[src/rtl/cpu6502_memif_pkg.sv]
// Shared types for the 6502 memory interface: FSM state encoding and
// the write-buffer entry layout.
package cpu6502_memif_pkg;

   typedef enum logic [1:0] {
      ST_IDLE = 2'd0,
      ST_WR   = 2'd1,
      ST_RD   = 2'd2
   } state_e;

   // Address in the upper bits, data in the low byte.
   typedef struct packed {
      logic [15:0] addr;
      logic [7:0]  data;
   } wbuf_entry_t;

   localparam int unsigned ENTRY_W = $bits(wbuf_entry_t);

endpackage

[src/rtl/memif_wbuf.sv]
// Synchronous FIFO used as the posted-write buffer. A push on a full buffer
// is accepted only when a pop frees a slot in the same cycle.
module memif_wbuf #(
   parameter int DEPTH = 4,
   parameter int WIDTH = 24
) (
   input  logic                       clk,
   input  logic                       reset,
   input  logic                       push_i,
   input  logic                       pop_i,
   input  logic [WIDTH-1:0]           wdata_i,
   output logic [WIDTH-1:0]           head_o,
   output logic                       empty_o,
   output logic [$clog2(DEPTH):0]     count_o,
   output logic                       overflow_o
);

   localparam int AW = $clog2(DEPTH);

   logic [WIDTH-1:0] mem_q [DEPTH];
   logic [AW-1:0]    wr_ptr_q, wr_ptr_d;
   logic [AW-1:0]    rd_ptr_q, rd_ptr_d;
   logic [AW:0]      count_q, count_d;
   logic             full;
   logic             do_push;
   logic             do_pop;

   assign full       = (count_q == (AW+1)'(DEPTH));
   assign empty_o    = (count_q == '0);
   assign count_o    = count_q;
   assign head_o     = mem_q[rd_ptr_q];
   assign do_pop     = pop_i && !empty_o;
   assign do_push    = push_i && (!full || do_pop);
   assign overflow_o = push_i && full && !do_pop;

   // NOTE: every variable driven here gets a default first, so no path can infer a latch.
   always_comb begin
      wr_ptr_d = wr_ptr_q;
      rd_ptr_d = rd_ptr_q;
      count_d  = count_q;
      if (do_push) wr_ptr_d = wr_ptr_q + 1'b1;
      if (do_pop)  rd_ptr_d = rd_ptr_q + 1'b1;
      case ({do_push, do_pop})
         2'b10:   count_d = count_q + 1'b1;
         2'b01:   count_d = count_q - 1'b1;
         default: count_d = count_q;
      endcase
   end

   // NOTE: sequential state uses non-blocking assignments so every flop samples pre-edge values.
   always_ff @(posedge clk or negedge reset) begin
      if (!reset) begin
         wr_ptr_q <= '0;
         rd_ptr_q <= '0;
         count_q  <= '0;
      end else begin
         wr_ptr_q <= wr_ptr_d;
         rd_ptr_q <= rd_ptr_d;
         count_q  <= count_d;
      end
   end

   // NOTE: storage is not reset; entries are only visible once the pointers say they are valid.
   always_ff @(posedge clk) begin
      if (do_push) mem_q[wr_ptr_q] <= wdata_i;
   end

endmodule

[src/rtl/cpu6502_memif.sv]
// Bridges the 6502 core bus to a req/ack memory port: writes are posted into
// a small FIFO, reads stall the core until the FIFO drains and the read acks.
module cpu6502_memif
   import cpu6502_memif_pkg::*;
#(
   parameter int WBUF_DEPTH = 4
) (
   input  logic        clk,
   input  logic        reset,
   input  logic [15:0] cpu_address,
   input  logic        cpu_write,
   input  logic [7:0]  cpu_data_o,
   output logic [7:0]  cpu_data_i,
   output logic        cpu_ready,
   output logic        mem_req,
   output logic        mem_we,
   output logic [15:0] mem_addr,
   output logic [7:0]  mem_wdata,
   input  logic        mem_ack,
   input  logic [7:0]  mem_rdata,
   output logic        wbuf_overflow
);

   localparam int CNT_W = $clog2(WBUF_DEPTH) + 1;

   if (WBUF_DEPTH < 4 || (WBUF_DEPTH & (WBUF_DEPTH - 1)) != 0) begin : g_bad_depth
      $error("WBUF_DEPTH must be a power of 2 and at least 4");
   end

   state_e          state_q, state_d;
   wbuf_entry_t     push_entry;
   wbuf_entry_t     head;
   logic            wbuf_empty;
   logic            wbuf_pop;
   logic            wbuf_ovf_pulse;
   logic [CNT_W-1:0] wbuf_count;
   logic            last_entry;
   logic            rd_ack;
   logic [7:0]      rdata_q;
   logic            overflow_q;

   assign push_entry = '{addr: cpu_address, data: cpu_data_o};
   assign wbuf_pop   = (state_q == ST_WR) && mem_ack;
   assign rd_ack     = (state_q == ST_RD) && mem_ack;
   assign last_entry = (wbuf_count == CNT_W'(1));

   memif_wbuf #(
      .DEPTH (WBUF_DEPTH),
      .WIDTH (ENTRY_W)
   ) u_wbuf (
      .clk        (clk),
      .reset      (reset),
      .push_i     (cpu_write),
      .pop_i      (wbuf_pop),
      .wdata_i    (push_entry),
      .head_o     (head),
      .empty_o    (wbuf_empty),
      .count_o    (wbuf_count),
      .overflow_o (wbuf_ovf_pulse)
   );

   always_comb begin
      state_d   = state_q;
      mem_req   = 1'b0;
      mem_we    = 1'b0;
      mem_addr  = '0;
      mem_wdata = '0;
      case (state_q)
         ST_IDLE: begin
            // A write pushed this cycle counts as pending, keeping reads ordered behind it.
            if (!wbuf_empty || cpu_write) state_d = ST_WR;
            else                          state_d = ST_RD;
         end
         ST_WR: begin
            mem_req   = 1'b1;
            mem_we    = 1'b1;
            mem_addr  = head.addr;
            mem_wdata = head.data;
            if (mem_ack && last_entry && !cpu_write) state_d = ST_IDLE;
         end
         ST_RD: begin
            mem_req  = 1'b1;
            mem_addr = cpu_address;
            if (mem_ack) state_d = ST_IDLE;
         end
         default: state_d = ST_IDLE;
      endcase
   end

   assign cpu_ready     = cpu_write || rd_ack;
   assign cpu_data_i    = rd_ack ? mem_rdata : rdata_q;
   assign wbuf_overflow = overflow_q;

   always_ff @(posedge clk or negedge reset) begin
      if (!reset) begin
         state_q    <= ST_IDLE;
         rdata_q    <= '0;
         overflow_q <= 1'b0;
      end else begin
         state_q <= state_d;
         if (rd_ack)         rdata_q    <= mem_rdata;
         if (wbuf_ovf_pulse) overflow_q <= 1'b1;
      end
   end

endmodule
[config.mk]
export PLATFORM = ihp-sg13g2
export DESIGN_NAME = cpu6502_memif
export DESIGN_NICKNAME = d
export VERILOG_FILES = /design/src/rtl/cpu6502_memif_pkg.sv /design/src/rtl/memif_wbuf.sv /design/src/rtl/cpu6502_memif.sv
export SDC_FILE = /design/constraint.sdc
export NUM_CORES = 1
export LEC_CHECK = 0
export BUFFER_PORTS_ARGS = -buffer_cell sg13g2_buf_2
export CAP_MARGIN = 10
export CORE_MARGIN = 22
export CORE_UTILIZATION = 35
export CTS_CLUSTER_SIZE = 7
export DETAILED_ROUTE_END_ITERATION = 12
export MAX_ROUTING_LAYER = Metal4
export PLACE_DENSITY_LB_ADDON = 0.05
export SKIP_CTS_REPAIR_TIMING = 1
export SLEW_MARGIN = 10
export SYNTH_ARGS = -nofsm -noshare
export SYNTH_HDL_FRONTEND = slang
export SYNTH_SLANG_ARGS = --single-unit
[constraint.sdc]
create_clock -name clk -period 1.6 [get_ports clk]
set_input_delay 0.08 -clock clk [delete_from_list [all_inputs] [get_ports clk]]
set_output_delay 0.08 -clock clk [all_outputs]
set_load 0.02 [all_outputs]
* After elaboration in Yosys (flattened, before gate mapping) *
Memories as Yosys holds them, arrays and structs flattened.
Index checks and enable logic that the tools add are counted.

storage, ports and cells
  bits in registers = 18
  memory bits (writable) = 96
  word-level logic and storage cells = 51
  memories = 1

cells by class
  $add $sub $neg = 4
  equality and inequality tests = 8
  muxes and demuxes = 12
  reduce and logical (&&, ||, !) cells = 20

memory list
  memory        words  width  rd ports  clocked after Yosys merged registers in  wr ports  line              source
  u_wbuf.mem_q  4      24     1         0                                        1         memif_wbuf.sv:20  logic [WIDTH-1:0] mem_q [DEPTH];

operator list
  kind                                                                   count
  16-bit case mux with 2 select lines                                    1
  8-bit 2-to-1 mux                                                       2
  1-bit logical AND                                                      8
  2-bit 2-to-1 mux                                                       3
  2-bit case mux with 3 select lines                                     1
  3-bit case mux with 2 select lines                                     1
  2-bit by 1-bit adder with 2-bit output, second input constant          2
  2-bit by 1-bit equality test with 1-bit output, second input constant  2
  2-bit equality test, second input constant                             2
  1-bit logical NOT                                                      4
  1-bit 2-to-1 mux                                                       4
  3-bit by 1-bit adder with 3-bit output, second input constant          1
  3-bit by 1-bit equality test with 1-bit output, second input constant  1
  3-bit equality test, second input constant                             1
  3-bit logical NOT                                                      1
  1-bit logical OR                                                       3
  3-bit by 1-bit subtractor with 3-bit output, second input constant     1
  2-bit logical NOT                                                      1
  2-bit by 1-bit != test with 1-bit output, second input constant        1
  2-bit != test, second input constant                                   1
  2-bit AND reduction                                                    1
  2-bit nonzero test                                                     1
  2-bit OR reduction                                                     1

* Logic depth before layout (Yosys ltp) *
Gate-level depths: netlist (run 1).

  depth after elaboration = 7
  mapped depth = 8
  depth with buffers taken out = 4

* Cells and area by module *
A second synthesis (run 1) with hierarchy kept.

second synthesis, totals
  cells, all modules = 366
  area, all modules = 9,713.7 um2

by module, submodules not included
  module         times used  cells each  area each (um2)  seq. area each (um2)
  memif_wbuf     1           286         8,482.3          5,045.8
  cpu6502_memif  1           80          1,231.4          538.9

* Least setup slack after synthesis (run 1) *
Ideal clock, no wire load.

  kind = register -> register
  start point = reg state_q[0]
  end point = mem u_wbuf.mem_q[3][10]
  setup time = 122 ps
  arrival time = 1,038 ps
  data required time = 1,478 ps
  setup slack = 441 ps
  cell stages (with the launch flop) = 9
  path buffers = 4
  clock period less this slack = 1,159 ps
  path through = dfrbpq_1 -> nand3b_1 -> buf_4 -> nand3_1 -> buf_4 -> and4_1 -> buf_8 -> buf_8 -> mux2_1

on the way
  word-level cells in the longest chain between the ends = 7

ends and longest elaborated chain
  what                                            line                  source
  start: declaration                              cpu6502_memif.sv:30   state_e state_q, state_d;
  start signal: assignment                        cpu6502_memif.sv:100  state_q <= state_d;
  2-bit by 1-bit equality test with 1-bit output  cpu6502_memif.sv:43   assign wbuf_pop = (state_q == ST_WR) && mem_ack;
  1-bit logical AND                               cpu6502_memif.sv:43
  1-bit logical AND                               memif_wbuf.sv:32      assign do_pop = pop_i && !empty_o;
  1-bit logical OR                                memif_wbuf.sv:33      assign do_push = push_i && (!full || do_pop);
  1-bit logical AND                               memif_wbuf.sv:33
  1-bit 2-to-1 mux                                memif_wbuf.sv:65      if (do_push) mem_q[wr_ptr_q] <= wdata_i;
  1-bit 2-to-1 mux (implied by the code)          memif_wbuf.sv:65
  end: declaration                                memif_wbuf.sv:20

Every way passes these cells.

* Final worst setup path (run 1) *
  start point = reg u_wbuf.rd_ptr_q[1]
  end point = out mem_addr[13]

on the way
  word-level cells in the longest chain between the ends = 2

ends and longest elaborated chain
  what                                 line                 source
  start: declaration                   memif_wbuf.sv:22     logic [AW-1:0] rd_ptr_q, rd_ptr_d;
  start signal: assignment             memif_wbuf.sv:58     rd_ptr_q <= rd_ptr_d;
  memory 4 x 24 bit                    -
  16-bit case mux with 2 select lines  cpu6502_memif.sv:68  case (state_q)
  end: declaration                     cpu6502_memif.sv:17  output logic [15:0] mem_addr,

Every way passes these cells.

==> tab_implementation.tex, run 1 <==
\begin{tabular}{lr}
\hline
Metric & Value \\
\hline
\multicolumn{2}{l}{\textbf{Floorplanning}} \\
\quad Die span in y & 210.2 µm \\
\quad Starting Density & 35.80\% \\
\quad Number of placement rows & 43 \\
\quad Ports & 72 \\
\quad Chip Width & 210.2 µm \\
\quad Tap Count & 0 \\
\quad Full die area & 44,170 µm² \\
\quad Core Area & 26,990 µm² \\
\multicolumn{2}{l}{\textbf{Clocking}} \\
\quad Number of clock sinks seen by CTS & 114 \\
\quad Worst-Skew Late Latency & 0.37 ns \\
\quad Bufs on Longest Clock Path & 3 \\
\quad Inserted Clock Buffers & 49 \\
\quad Clock Tree Root & buf\_8 \\
\quad TritonCTS clock tree & built \\
\quad CTS clk-pin slew, worst paths & 0.02 ns \\
\quad Depth of the CTS H-tree & 5 \\
\multicolumn{2}{l}{\textbf{STA}} \\
\quad Sum of negative setup slack & 0 ns \\
\quad Pins over their fanout limit & 1 \\
\quad Unrepaired setup endpoints after global routing & no \\
\quad Post-layout worst setup margin & 0.1416 ns \\
\quad Number of max-slew violations in the final report & 0 \\
\quad Peak clock frequency supported by timing & 685.7 MHz \\
\quad Post-Route Skew & 0.003661 ns \\
\quad Max-slew headroom & 88.83\% \\
\quad Number of hold-slack violations in the final timing report & 0 \\
\quad Number of setup violations in the final report & 0 \\
\quad Min Clock Period, post-route & 1.458 ns \\
\quad Actual slew at the worst max-slew pin & 0.2801 ns \\
\quad Final worst-path cycle share & 91.15\% \\
\multicolumn{2}{l}{\textbf{Cells and area}} \\
\quad Synth-to-Final Area Change & 35.96\% \\
\quad Number of antenna cells inserted & 0 \\
\quad Net total in the final layout & 663 \\
\quad Highest-count cells in the layout ignoring fill and taps & dfrbpq\_1 (113), mux2\_1 (104), tiehi (96) \\
\quad Share of post-route cells with drive strength above 1 & 23.00\% \\
\quad Final std cells w/o fill & 639 \\
\quad Most common cell after layout, fill and taps aside & dfrbpq\_1 \\
\multicolumn{2}{l}{\textbf{Setup path}} \\
\quad Crit path max-delay family & buffers and inverters \\
\quad Bufs and invs on worst path & 3 \\
\quad Largest fanout on the critical path & 5 \\
\quad Arrival time of data at the critical path endpoint & 1.38 ns \\
\quad Type of element capturing the critical path & output pin \\
\quad CP max stage delay & 0.31 ns \\
\quad Class of the most critical setup path & flip-flop to output pin \\
\quad Critical-path top delay cell & mux4\_1 \\
\quad Critical-path cell list & buf\_1 > mux4\_1 > a22oi\_1 > inv\_1 > buf\_2 \\
\quad Worst endpoint required time & 1.52 ns \\
\quad Startpoint class of the critical path & flip-flop \\
\multicolumn{2}{l}{\textbf{Outcome}} \\
\quad Violations in the final reports & max-fanout violations \\
\quad Result of the run & finished with violations \\
\multicolumn{2}{l}{\textbf{Route}} \\
\quad Residual DRC & 0 \\
\quad Iteration-0 DRC Markers & 95 \\
\quad WL/cell & 28.33 µm \\
\quad Total number of vias & 3,465 \\
\quad Number of detailed-route iterations in the first pass & 4 \\
\quad Total length of routed wires & 18.10 mm \\
\quad Post-route ant nets & 0 \\
\quad Ratio of routed vias to standard cells & 5.423 \\
\multicolumn{2}{l}{\textbf{Yosys}} \\
\quad Post-synthesis average cell area & 26.40 µm² \\
\quad Synthesized instance count & 366 \\
\quad Number of distinct library cells after synthesis & 28 \\
\quad YS warnings & 1 \\
\quad Synthesized flop and latch total & 114 \\
\quad Cell Area, Synth & 9663 µm² \\
\quad Share of synthesized area occupied by flip-flops and latches & 57.80\% \\
\multicolumn{2}{l}{\textbf{Placement}} \\
\quad Number of placed instances, taps included & 541 \\
\quad Post-placement worst setup slack & 0.2363 ns \\
\quad Half-perimeter wire length of the detailed placement result & 13.14 mm \\
\quad Routability congestion estimate from global placement & 0.6383 \\
\quad \# port buffers & 71 \\
\multicolumn{2}{l}{\textbf{Power}} \\
\quad Leakage power figure & 0.9683 µW \\
\quad Ratio of total power to cell area & 1088 nW/µm² \\
\quad IR drop worst, VDD & 0.01045 V \\
\multicolumn{2}{l}{\textbf{Global routing}} \\
\quad Global-route congestion overflow total & 0 \\
\quad Number of global-route vias before repair & 3,867 \\
\quad Pin count of the biggest net entering global routing & 17 \\
\quad Global router's overall resource usage & 7.889\% \\
\quad Initial antenna violation count & 0 \\
\quad First-pass GRT wire length & 27.95 mm \\
\multicolumn{2}{l}{\textbf{Job}} \\
\quad Max capacitance violation total & 0 \\
\multicolumn{2}{l}{\textbf{Min path}} \\
\quad Type of the most critical hold path & flip-flop to flip-flop \\
\hline
\end{tabular}
==> flip-flops by register name (all words and copies together), names as in the netlist <==
| name | flops |
|---|---|
| u_wbuf.mem_q | 96 |
| rdata_q | 8 |
| u_wbuf.count_o | 3 |
| state_q | 2 |
| u_wbuf.rd_ptr_q | 2 |
| u_wbuf.wr_ptr_q | 2 |
| wbuf_overflow | 1 |
==> area by class of cell <==
cell class	count	area (µm²)
Inverter	21	114.3
Tie cell	96	696.7
Multi-Input combinational cell	199	3540
Clock buffer	49	1504
Fill cell	1534	13860
Clock inverter	14	76.20
Timing Repair Buffer	146	1620
Sequential cell	114	5587
==> metal layers <==
layer / wire, µm / vias up / global-route usage [%]
Metal1: - / 1886 / -
Metal2: 9597 / 1571 / 13.43
Metal3: 8461 / 8 / 9.701
Metal4: 41 / 0 / 0
Metal5: 0 / - / -
==> report_power, final <==
group,switching [µW],total [µW],internal [µW]
combinational,1670,4000,2330
clock,1160,4140,2980
sequential,480,6160,5680
total,3310,14300,11000
==> path summary, 6_finish.rpt <==
path	startpoint	end	slack (ns)	cells after the start
worst max-delay path	u_wbuf.rd_ptr_q[1]	mem_addr[13]	0.14	5
worst min-delay path	wbuf_overflow	wbuf_overflow	0.28	2
min in group asynchronous	reset	state_q[0]	0.33	2
max in group asynchronous	reset	u_wbuf.rd_ptr_q[1]	1.02	3
worst min register to register	wbuf_overflow	wbuf_overflow	0.28	2
worst max register to register	state_q[1]	u_wbuf.mem_q[1][7]	0.23	6
==> per-stage QoR <==
stage | util, % | instance area [µm²] | hold slack (ns) | power (µW)
2_1_floorplan | - | 10350 | 0.1770 | 9034
3_3_place_gp | 40.66 | 10980 | 0.2816 | 10200
3_5_place_dp | 40.66 | 10980 | 0.2855 | 10220
4_1_cts | 46.51 | 12560 | -0.09608 | 14420
5_1_grt | 48.67 | 13140 | 0.2815 | 15010
6_report | 48.67 | 13140 | 0.2836 | 14300
==> Yosys cell counts, drive strengths merged <==
cell / instances / share of area (%)
a21oi: 5 / 0.47
buf: 31 / 4.4
nand3: 3 / 0.28
dfrbpq: 114 / 58
inv: 21 / 1.2
mux4: 24 / 9.5
nor2: 3 / 0.23
nor3: 4 / 0.38
nand2b: 2 / 0.19
nor2b: 3 / 0.28
xor2: 1 / 0.15
and2: 9 / 0.84
mux2: 104 / 20
a21o: 2 / 0.26
a221oi: 2 / 0.30
nand3b: 3 / 0.39
a22oi: 16 / 1.8
tiehi: 1 / 0.075
or2: 1 / 0.094
o21ai: 2 / 0.19
and4: 2 / 0.30
or3: 1 / 0.13
xnor2: 4 / 0.60
nand2: 5 / 0.38
nand4: 3 / 0.34
==> worst reg2reg max path, delay by kind of cell (launching register included) <==
family	cells	stage delay [ns]
AND/OR/NAND/NOR	3	0.53
flip-flops	1	0.23
buffers and inverters	2	0.29
multiplexers	1	0.20
==> kinds of logic (layout without fill, tap and decap cells) <==
family	Yosys count	after routing	share of synthesized area, %
other	1	96	0.07511
AOI/OAI and AO/OA	27	27	3.017
DFF	114	114	57.80
muxes	128	128	28.99
and+or+nand+nor	39	39	3.831
xor gates and xnor gates	5	5	0.7511
buffers and inverters	52	230	5.539
No activity file was read; power rests on OpenSTA's default activity.
==> run 2: changes to the inputs <==
- CELL_PAD_IN_SITES_DETAIL_PLACEMENT: default -> 0
- CELL_PAD_IN_SITES_GLOBAL_PLACEMENT: default -> 2
==> run 2 against run 1 <==
Against the previous run:
- the run still ends with max-fanout violations unresolved
- register-to-register slack worse by 0.03 ns
- worst hold slack worse by 0.22 ns
- global-route usage about the same
- flip-flop and latch count unchanged
- power up 0.38%
- final cell count up 0.47%
- combinational power about the same
- clock skew up 0.0017 ns
- non-clock buffer count up 3
- worst setup slack better by 0.011 ns
==> tab_implementation.tex, run 2 (same netlist as run 1, synthesis figures left out) <==
\begin{tabular}{lr}
\hline
Metric & Value \\
\hline
\multicolumn{2}{l}{\textbf{Floorplanning}} \\
\quad Die span in y & 210.2 µm (unchanged) \\
\quad Full die area & 44,170 µm² (unchanged) \\
\quad Core Area & 26,990 µm² (unchanged) \\
\quad Chip Width & 210.2 µm (unchanged) \\
\quad Tap Count & 0 (unchanged) \\
\quad Starting Density & 35.80\% (unchanged) \\
\quad Ports & 72 (unchanged) \\
\quad Number of placement rows & 43 (unchanged) \\
\multicolumn{2}{l}{\textbf{Setup path}} \\
\quad Worst endpoint required time & 1.52 ns (about the same) \\
\quad Class of the most critical setup path & flip-flop to output pin \\
\quad Type of element capturing the critical path & output pin \\
\quad Largest fanout on the critical path & 8 (+3) \\
\quad Startpoint class of the critical path & flip-flop \\
\quad Worst Reg-to-Reg Cells & 6 (unchanged) \\
\quad Arrival time of data at the critical path endpoint & 1.37 ns (about the same) \\
\multicolumn{2}{l}{\textbf{STA}} \\
\quad Final worst-path cycle share & 90.47\% (-0.68 points) \\
\quad Post-layout worst setup margin & 0.1524 ns (+0.01086 ns) \\
\quad Unrepaired setup endpoints after global routing & no \\
\quad Actual slew at the worst max-slew pin & 0.2651 ns (-0.01498 ns) \\
\quad Pins over their fanout limit & 1 (unchanged) \\
\quad Min Clock Period, post-route & 1.448 ns (-0.01086 ns) \\
\quad Number of max-slew violations in the final report & 0 (unchanged) \\
\quad Number of setup violations in the final report & 0 (unchanged) \\
\quad Number of hold-slack violations in the final timing report & 0 (unchanged) \\
\quad Min Hold Slack & 0.06375 ns (-0.2198 ns) \\
\quad Peak clock frequency supported by timing & 690.8 MHz (+0.75\%) \\
\quad Max-slew headroom & 89.43\% (+0.60 points) \\
\quad Post-Route Skew & 0.005328 ns (+0.001667 ns) \\
\multicolumn{2}{l}{\textbf{Outcome}} \\
\quad Violations in the final reports & max-fanout violations \\
\quad Result of the run & finished with violations \\
\multicolumn{2}{l}{\textbf{Placement}} \\
\quad Half-perimeter wire length of the detailed placement result & 13.22 mm (+0.62\%) \\
\quad Placement Cell Area & 11,030 µm² (+0.53\%) \\
\quad \# port buffers & 71 (unchanged) \\
\quad Routability congestion estimate from global placement & 0.6557 (+2.7\%) \\
\quad Post-placement worst setup slack & 0.08475 ns (-0.1515 ns) \\
\multicolumn{2}{l}{\textbf{Clocking}} \\
\quad Worst-Skew Late Latency & 0.37 ns (about the same) \\
\quad Bufs on Longest Clock Path & 3 (unchanged) \\
\quad CTS clk-pin slew, worst paths & 0.02 ns (about the same) \\
\quad Inserted Clock Buffers & 49 (unchanged) \\
\quad Clock Tree Root & buf\_8 \\
\quad TritonCTS clock tree & built \\
\quad Number of clock sinks seen by CTS & 114 (unchanged) \\
\quad Depth of the CTS H-tree & 5 (unchanged) \\
\multicolumn{2}{l}{\textbf{Route}} \\
\quad Residual DRC & 0 (unchanged) \\
\quad Iteration-0 DRC Markers & 113 (+19\%) \\
\quad WL/cell & 28.72 µm (+1.4\%) \\
\quad Post-route ant nets & 0 (unchanged) \\
\quad Total number of vias & 3,499 (+0.98\%) \\
\quad Ratio of routed vias to standard cells & 5.450 (+0.51\%) \\
\quad Total length of routed wires & 18.44 mm (+1.9\%) \\
\quad Number of detailed-route iterations in the first pass & 4 (unchanged) \\
\multicolumn{2}{l}{\textbf{Cells and area}} \\
\quad Net total in the final layout & 666 (+0.45\%) \\
\quad Reg with most FFs & u\_wbuf.mem\_q \\
\quad Number of flip-flops under the largest register name & 96 (unchanged) \\
\quad Highest-count cells in the layout ignoring fill and taps & dfrbpq\_1 (113), mux2\_1 (104), tiehi (96) \\
\quad Share of post-route cells with drive strength above 1 & 22.90\% (-0.11 points) \\
\quad Post-layout instance area & 13,210 µm² (+0.55\%) \\
\quad Most common cell after layout, fill and taps aside & dfrbpq\_1 \\
\quad Synth-to-Final Area Change & 36.71\% \\
\quad Number of antenna cells inserted & 0 (unchanged) \\
\multicolumn{2}{l}{\textbf{Global routing}} \\
\quad Pin count of the biggest net entering global routing & 17 (unchanged) \\
\quad Global-route congestion overflow total & 0 (unchanged) \\
\quad Global router's overall resource usage & 7.907\% (+0.018 points) \\
\quad First-pass GRT wire length & 27.67 mm (-1.0\%) \\
\quad Initial antenna violation count & 0 (unchanged) \\
\quad Number of global-route vias before repair & 3,784 (-2.1\%) \\
\multicolumn{2}{l}{\textbf{Min path}} \\
\quad Type of the most critical hold path & input pin to flip-flop \\
\quad Hold Path Depth & 4 (+2) \\
\multicolumn{2}{l}{\textbf{Power}} \\
\quad Ratio of total power to cell area & 1086 nW/µm² (-0.17\%) \\
\quad Leakage power figure & 0.9691 µW (about the same) \\
\quad IR drop worst, VDD & 0.01068 V (+2.2\%) \\
\multicolumn{2}{l}{\textbf{Job}} \\
\quad Max capacitance violation total & 0 (unchanged) \\
\hline
\end{tabular}
## run 2: cell count changes in the layout (fill, tap and decap cells not counted), sizes merged
cell and delta:
buf +4, dlygate4sd3 -1
## run 2: path summary, 6_finish.rpt
check                                         from                 end  slack (ns)
min in group asynchronous                    reset          rdata_q[4]        0.28
worst max register to register          state_q[0]  u_wbuf.mem_q[3][3]        0.20
worst max-delay path            u_wbuf.rd_ptr_q[1]        mem_wdata[3]        0.15
max in group asynchronous                    reset  u_wbuf.rd_ptr_q[0]        0.99
worst min-delay path                     cpu_write  u_wbuf.wr_ptr_q[0]        0.06
worst min register to register       wbuf_overflow       wbuf_overflow        0.28
## run 2: report_power, final
part | internal (µW) | total [µW] | switching [µW]
Combinational | 2370 | 4020 | 1650
Clock | 2980 | 4150 | 1160
Sequential | 5680 | 6180 | 505
Total | 11000 | 14400 | 3320
## run 2: per-stage QoR
stage | std cells | total power (µW) | util (%) | TNS [ns]
detailed placement | 542 | 10260 | 40.87 | 0
floorplan | 461 | 9034 | - | 0
CTS | 605 | 14470 | 46.73 | -0.3907
finish | 642 | 14350 | 48.94 | 0
global route | 642 | 15070 | 48.94 | 0
global placement | 542 | 10230 | 40.87 | 0
## run 2: worst max-delay path, stage by stage (launching register included)
cell      delay [ns]
dfrbpq_2        0.26
buf_4           0.20
buf_2           0.19
mux4_1          0.17
and2_1          0.08
buf_2           0.09
## run 2: final cells by class
type                            count  area [µm²]
Inverter                           21       114.3
Clock inverter                     14       76.20
Sequential cell                   114        5587
Multi-Input combinational cell    199        3540
Timing Repair Buffer              149        1693
Clock buffer                       49        1504
Tie cell                           96       696.7
Fill cell                        1500       13780
## run 2: layer usage
| layer | vias to the layer above | GRT usage [%] | routed length (µm) |
|---|---|---|---|
| Metal1 | 1892 | - | - |
| Metal2 | 1593 | 13.90 | 9849 |
| Metal3 | 14 | 9.385 | 8561 |
| Metal4 | 0 | 0 | 27 |
| Metal5 | - | - | 0 |
==> run 3: changes to the inputs <==
==> constraint.sdc (replaced) <==
create_clock -name clk -period 1.6 [get_ports clk]
set_input_delay 0.32 -clock clk [delete_from_list [all_inputs] [get_ports clk]]
set_output_delay 0.32 -clock clk [all_outputs]
set_load 0.02 [all_outputs]
==> run 3 against run 2 <==
Against the previous run:
- the flow still finishes with violations (max-fanout violations)
- combinational power is essentially flat
- final area is 3.4% lower
- utilization fell by 1.6 points
- non-clock buffer count decreased by 34
- critical path type unchanged
- largest power group unchanged
- highest routed layer unchanged
==> tab_implementation.tex, run 3 (same netlist as run 1, synthesis figures left out) <==
\begin{tabular}{lr}
\hline
Metric & Value \\
\hline
\multicolumn{2}{l}{\textbf{Outcome}} \\
\quad Result of the run & finished with violations \\
\quad Violations in the final reports & max-fanout violations \\
\multicolumn{2}{l}{\textbf{Global routing}} \\
\quad Number of global-route vias before repair & 3,785 (+0.026\%) \\
\quad Global-route congestion overflow total & 0 (unchanged) \\
\quad Initial antenna violation count & 0 (unchanged) \\
\quad Pin count of the biggest net entering global routing & 17 (unchanged) \\
\quad Global router's overall resource usage & 7.761\% (-0.15 points) \\
\quad First-pass GRT wire length & 27.40 mm (-0.99\%) \\
\multicolumn{2}{l}{\textbf{Setup path}} \\
\quad Worst endpoint required time & 1.28 ns (-0.24 ns) \\
\quad CP max stage delay & 0.26 ns (about the same) \\
\quad Critical-path cell list & buf\_4 > mux4\_1 > and2\_1 > buf\_2 \\
\quad Largest fanout on the critical path & 5 (-3) \\
\quad Critical-path top delay cell & dfrbpq\_1 \\
\quad Type of element capturing the critical path & output pin \\
\quad Arrival time of data at the critical path endpoint & 1.22 ns (-0.15 ns) \\
\quad Class of the most critical setup path & flip-flop to output pin \\
\quad Startpoint class of the critical path & flip-flop \\
\multicolumn{2}{l}{\textbf{Placement}} \\
\quad Routability congestion estimate from global placement & 0.6566 (+0.14\%) \\
\quad Half-perimeter wire length of the detailed placement result & 13.06 mm (-1.2\%) \\
\quad \# port buffers & 71 (unchanged) \\
\multicolumn{2}{l}{\textbf{Clocking}} \\
\quad Bufs on Longest Clock Path & 3 (unchanged) \\
\quad Clock Tree Root & buf\_8 \\
\quad CTS clk-pin slew, worst paths & 0.02 ns (about the same) \\
\quad Number of clock sinks seen by CTS & 114 (unchanged) \\
\quad Inserted Clock Buffers & 49 (unchanged) \\
\quad Depth of the CTS H-tree & 5 (unchanged) \\
\quad TritonCTS clock tree & built \\
\quad Worst-Skew Late Latency & 0.36 ns (about the same) \\
\multicolumn{2}{l}{\textbf{Power}} \\
\quad Ratio of total power to cell area & 1124 nW/µm² (+3.5\%) \\
\quad Power dissipated by switching net loads & 3282 µW (-1.1\%) \\
\quad Switching fraction of total power & 22.87\% (-0.25 points) \\
\quad IR drop worst, VDD & 0.006412 V (-40\%) \\
\quad Cell-internal power & 11,070 µW (+0.33\%) \\
\quad Leakage power figure & 0.9881 µW (+2.0\%) \\
\quad Portion of total power attributed to combinational logic & 28.2\% (+0.2 points) \\
\quad Sequential share of power & 43.0\% (about the same) \\
\quad Part of the total power dissipated in the clock network & 28.8\% (about the same) \\
\multicolumn{2}{l}{\textbf{Route}} \\
\quad Number of detailed-route iterations in the first pass & 4 (unchanged) \\
\quad WL/cell & 29.34 µm (+2.1\%) \\
\quad Total number of vias & 3,373 (-3.6\%) \\
\quad Ratio of routed vias to standard cells & 5.548 (+1.8\%) \\
\quad Total length of routed wires & 17.84 mm (-3.3\%) \\
\quad Residual DRC & 0 (unchanged) \\
\quad Post-route ant nets & 0 (unchanged) \\
\quad Iteration-0 DRC Markers & 135 (+19\%) \\
\multicolumn{2}{l}{\textbf{Cells and area}} \\
\quad Synth-to-Final Area Change & 32.13\% \\
\quad Fill cells & 1,531 (+2.1\%) \\
\quad Most common cell after layout, fill and taps aside & dfrbpq\_1 \\
\quad Share of post-route cells with drive strength above 1 & 25.66\% (+2.8 points) \\
\quad Number of flip-flops under the largest register name & 96 (unchanged) \\
\quad Area of all sequential standard cells & 5590 µm² (about the same) \\
\quad Final Core Density & 47.30\% (-1.6 points) \\
\quad Multi-input gate area & 3547 µm² (+0.21\%) \\
\quad Highest-count cells in the layout ignoring fill and taps & dfrbpq\_1 (111), mux2\_1 (104), tiehi (96) \\
\quad Number of antenna cells inserted & 0 (unchanged) \\
\quad Net total in the final layout & 632 (-5.1\%) \\
\quad Reg with most FFs & u\_wbuf.mem\_q \\
\multicolumn{2}{l}{\textbf{STA}} \\
\quad Pins over their fanout limit & 1 (unchanged) \\
\quad Max-slew headroom & 79.72\% (-9.7 points) \\
\quad Min Clock Period, post-route & 1.541 ns (+0.09346 ns) \\
\quad Sum of negative setup slack & 0 ns (unchanged) \\
\quad Final worst-path cycle share & 96.31\% (+5.8 points) \\
\quad Number of setup violations in the final report & 0 (unchanged) \\
\quad Number of max-slew violations in the final report & 0 (unchanged) \\
\quad Post-Route Skew & 0.003809 ns (-0.001519 ns) \\
\quad Number of hold-slack violations in the final timing report & 0 (unchanged) \\
\quad Actual slew at the worst max-slew pin & 0.5084 ns (+0.2433 ns) \\
\quad Peak clock frequency supported by timing & 648.9 MHz (-6.1\%) \\
\quad Unrepaired setup endpoints after global routing & yes \\
\multicolumn{2}{l}{\textbf{Floorplanning}} \\
\quad Chip Width & 210.2 µm (unchanged) \\
\quad Die span in y & 210.2 µm (unchanged) \\
\quad Starting Density & 35.80\% (unchanged) \\
\quad Full die area & 44,170 µm² (unchanged) \\
\quad Number of placement rows & 43 (unchanged) \\
\quad Tap Count & 0 (unchanged) \\
\quad Ports & 72 (unchanged) \\
\quad Core Area & 26,990 µm² (unchanged) \\
\multicolumn{2}{l}{\textbf{Job}} \\
\quad Max capacitance violation total & 0 (unchanged) \\
\multicolumn{2}{l}{\textbf{Min path}} \\
\quad Type of the most critical hold path & input pin to asynchronous set/reset pin \\
\hline
\end{tabular}
run 3: cell types whose count changed in the layout (fill, tap and decap cells not counted):
cell,previous run,this run
buf_16,16,17
buf_8,40,42
nand2_2,0,1
nor2b_1,2,1
nor2b_2,1,2
buf_4,5,10
dfrbpq_2,1,3
buf_2,84,81
dlygate4sd3_1,34,0
nand2_1,5,4
dfrbpq_1,113,111
buf_1,19,14
run 3: per-layer routing:
| metal | vias to the layer above | part of all wire [%] | global-route usage (%) | wire length [µm] |
|---|---|---|---|---|
| Metal1 | 1826 | - | - | - |
| Metal2 | 1533 | 53 | 13.29 | 9393 |
| Metal3 | 14 | 47 | 9.485 | 8383 |
| Metal4 | 0 | 0.34 | 0 | 60 |
| Metal5 | - | 0 | - | 0 |
run 3: critical path, delay by kind of cell (launching register included):
| kind | cells | cell delay (ns) |
|---|---|---|
| AND/OR/NAND/NOR | 1 | 0.09 |
| flip-flops | 1 | 0.26 |
| multiplexers | 1 | 0.25 |
| buffers and inverters | 2 | 0.26 |
run 3: per-stage QoR:
stage | cell area (µm²) | total power (µW) | cells | hold WS (ns) | setup WS, ns
finish | 12770 | 14350 | 608 | 0.1587 | 0.05897
global route | 12770 | 15060 | 608 | 0.1270 | -0.04780
CTS | 12620 | 14440 | 605 | 0.1344 | -0.1975
detailed placement | 11040 | 10240 | 542 | 0.2772 | -0.01592
global placement | 11040 | 10230 | 542 | 0.2930 | 0.01701
floorplan | 10350 | 9034 | 461 | 0.2686 | 0.3006
run 3: final timing paths:
check                              startpoint            endpoint  slack, ns  depth (start not counted)
setup / recovery           u_wbuf.rd_ptr_q[0]        mem_wdata[7]       0.06                          4
hold / removal                          reset          rdata_q[2]       0.16                          1
setup reg to reg                   state_q[0]  u_wbuf.mem_q[0][0]       0.21                          5
hold reg to reg                 wbuf_overflow       wbuf_overflow       0.28                          2
max in group asynchronous               reset       wbuf_overflow       1.15                          2
min in group clk                 mem_rdata[1]          rdata_q[1]       0.17                          2
run 3: cell type report:
| type | count | share of cell area, % |
|---|---|---|
| Timing Repair Buffer | 115 | 9.706 |
| Sequential cell | 114 | 43.78 |
| Multi-Input combinational cell | 199 | 27.78 |
| Tie cell | 96 | 5.457 |
| Clock inverter | 14 | 0.5968 |
| Inverter | 21 | 0.8953 |
| Clock buffer | 49 | 11.78 |
run 3: power groups by stage:
stage / combinational (µW) / sequential, µW / clock, µW
2_1_floorplan: 3060 / 5970 / 0
3_3_place_gp: 4010 / 6220 / 0
3_5_place_dp: 4020 / 6220 / 0
4_1_cts: 4050 / 6200 / 4200
5_1_grt: 4400 / 6290 / 4360
6_report: 4040 / 6170 / 4140
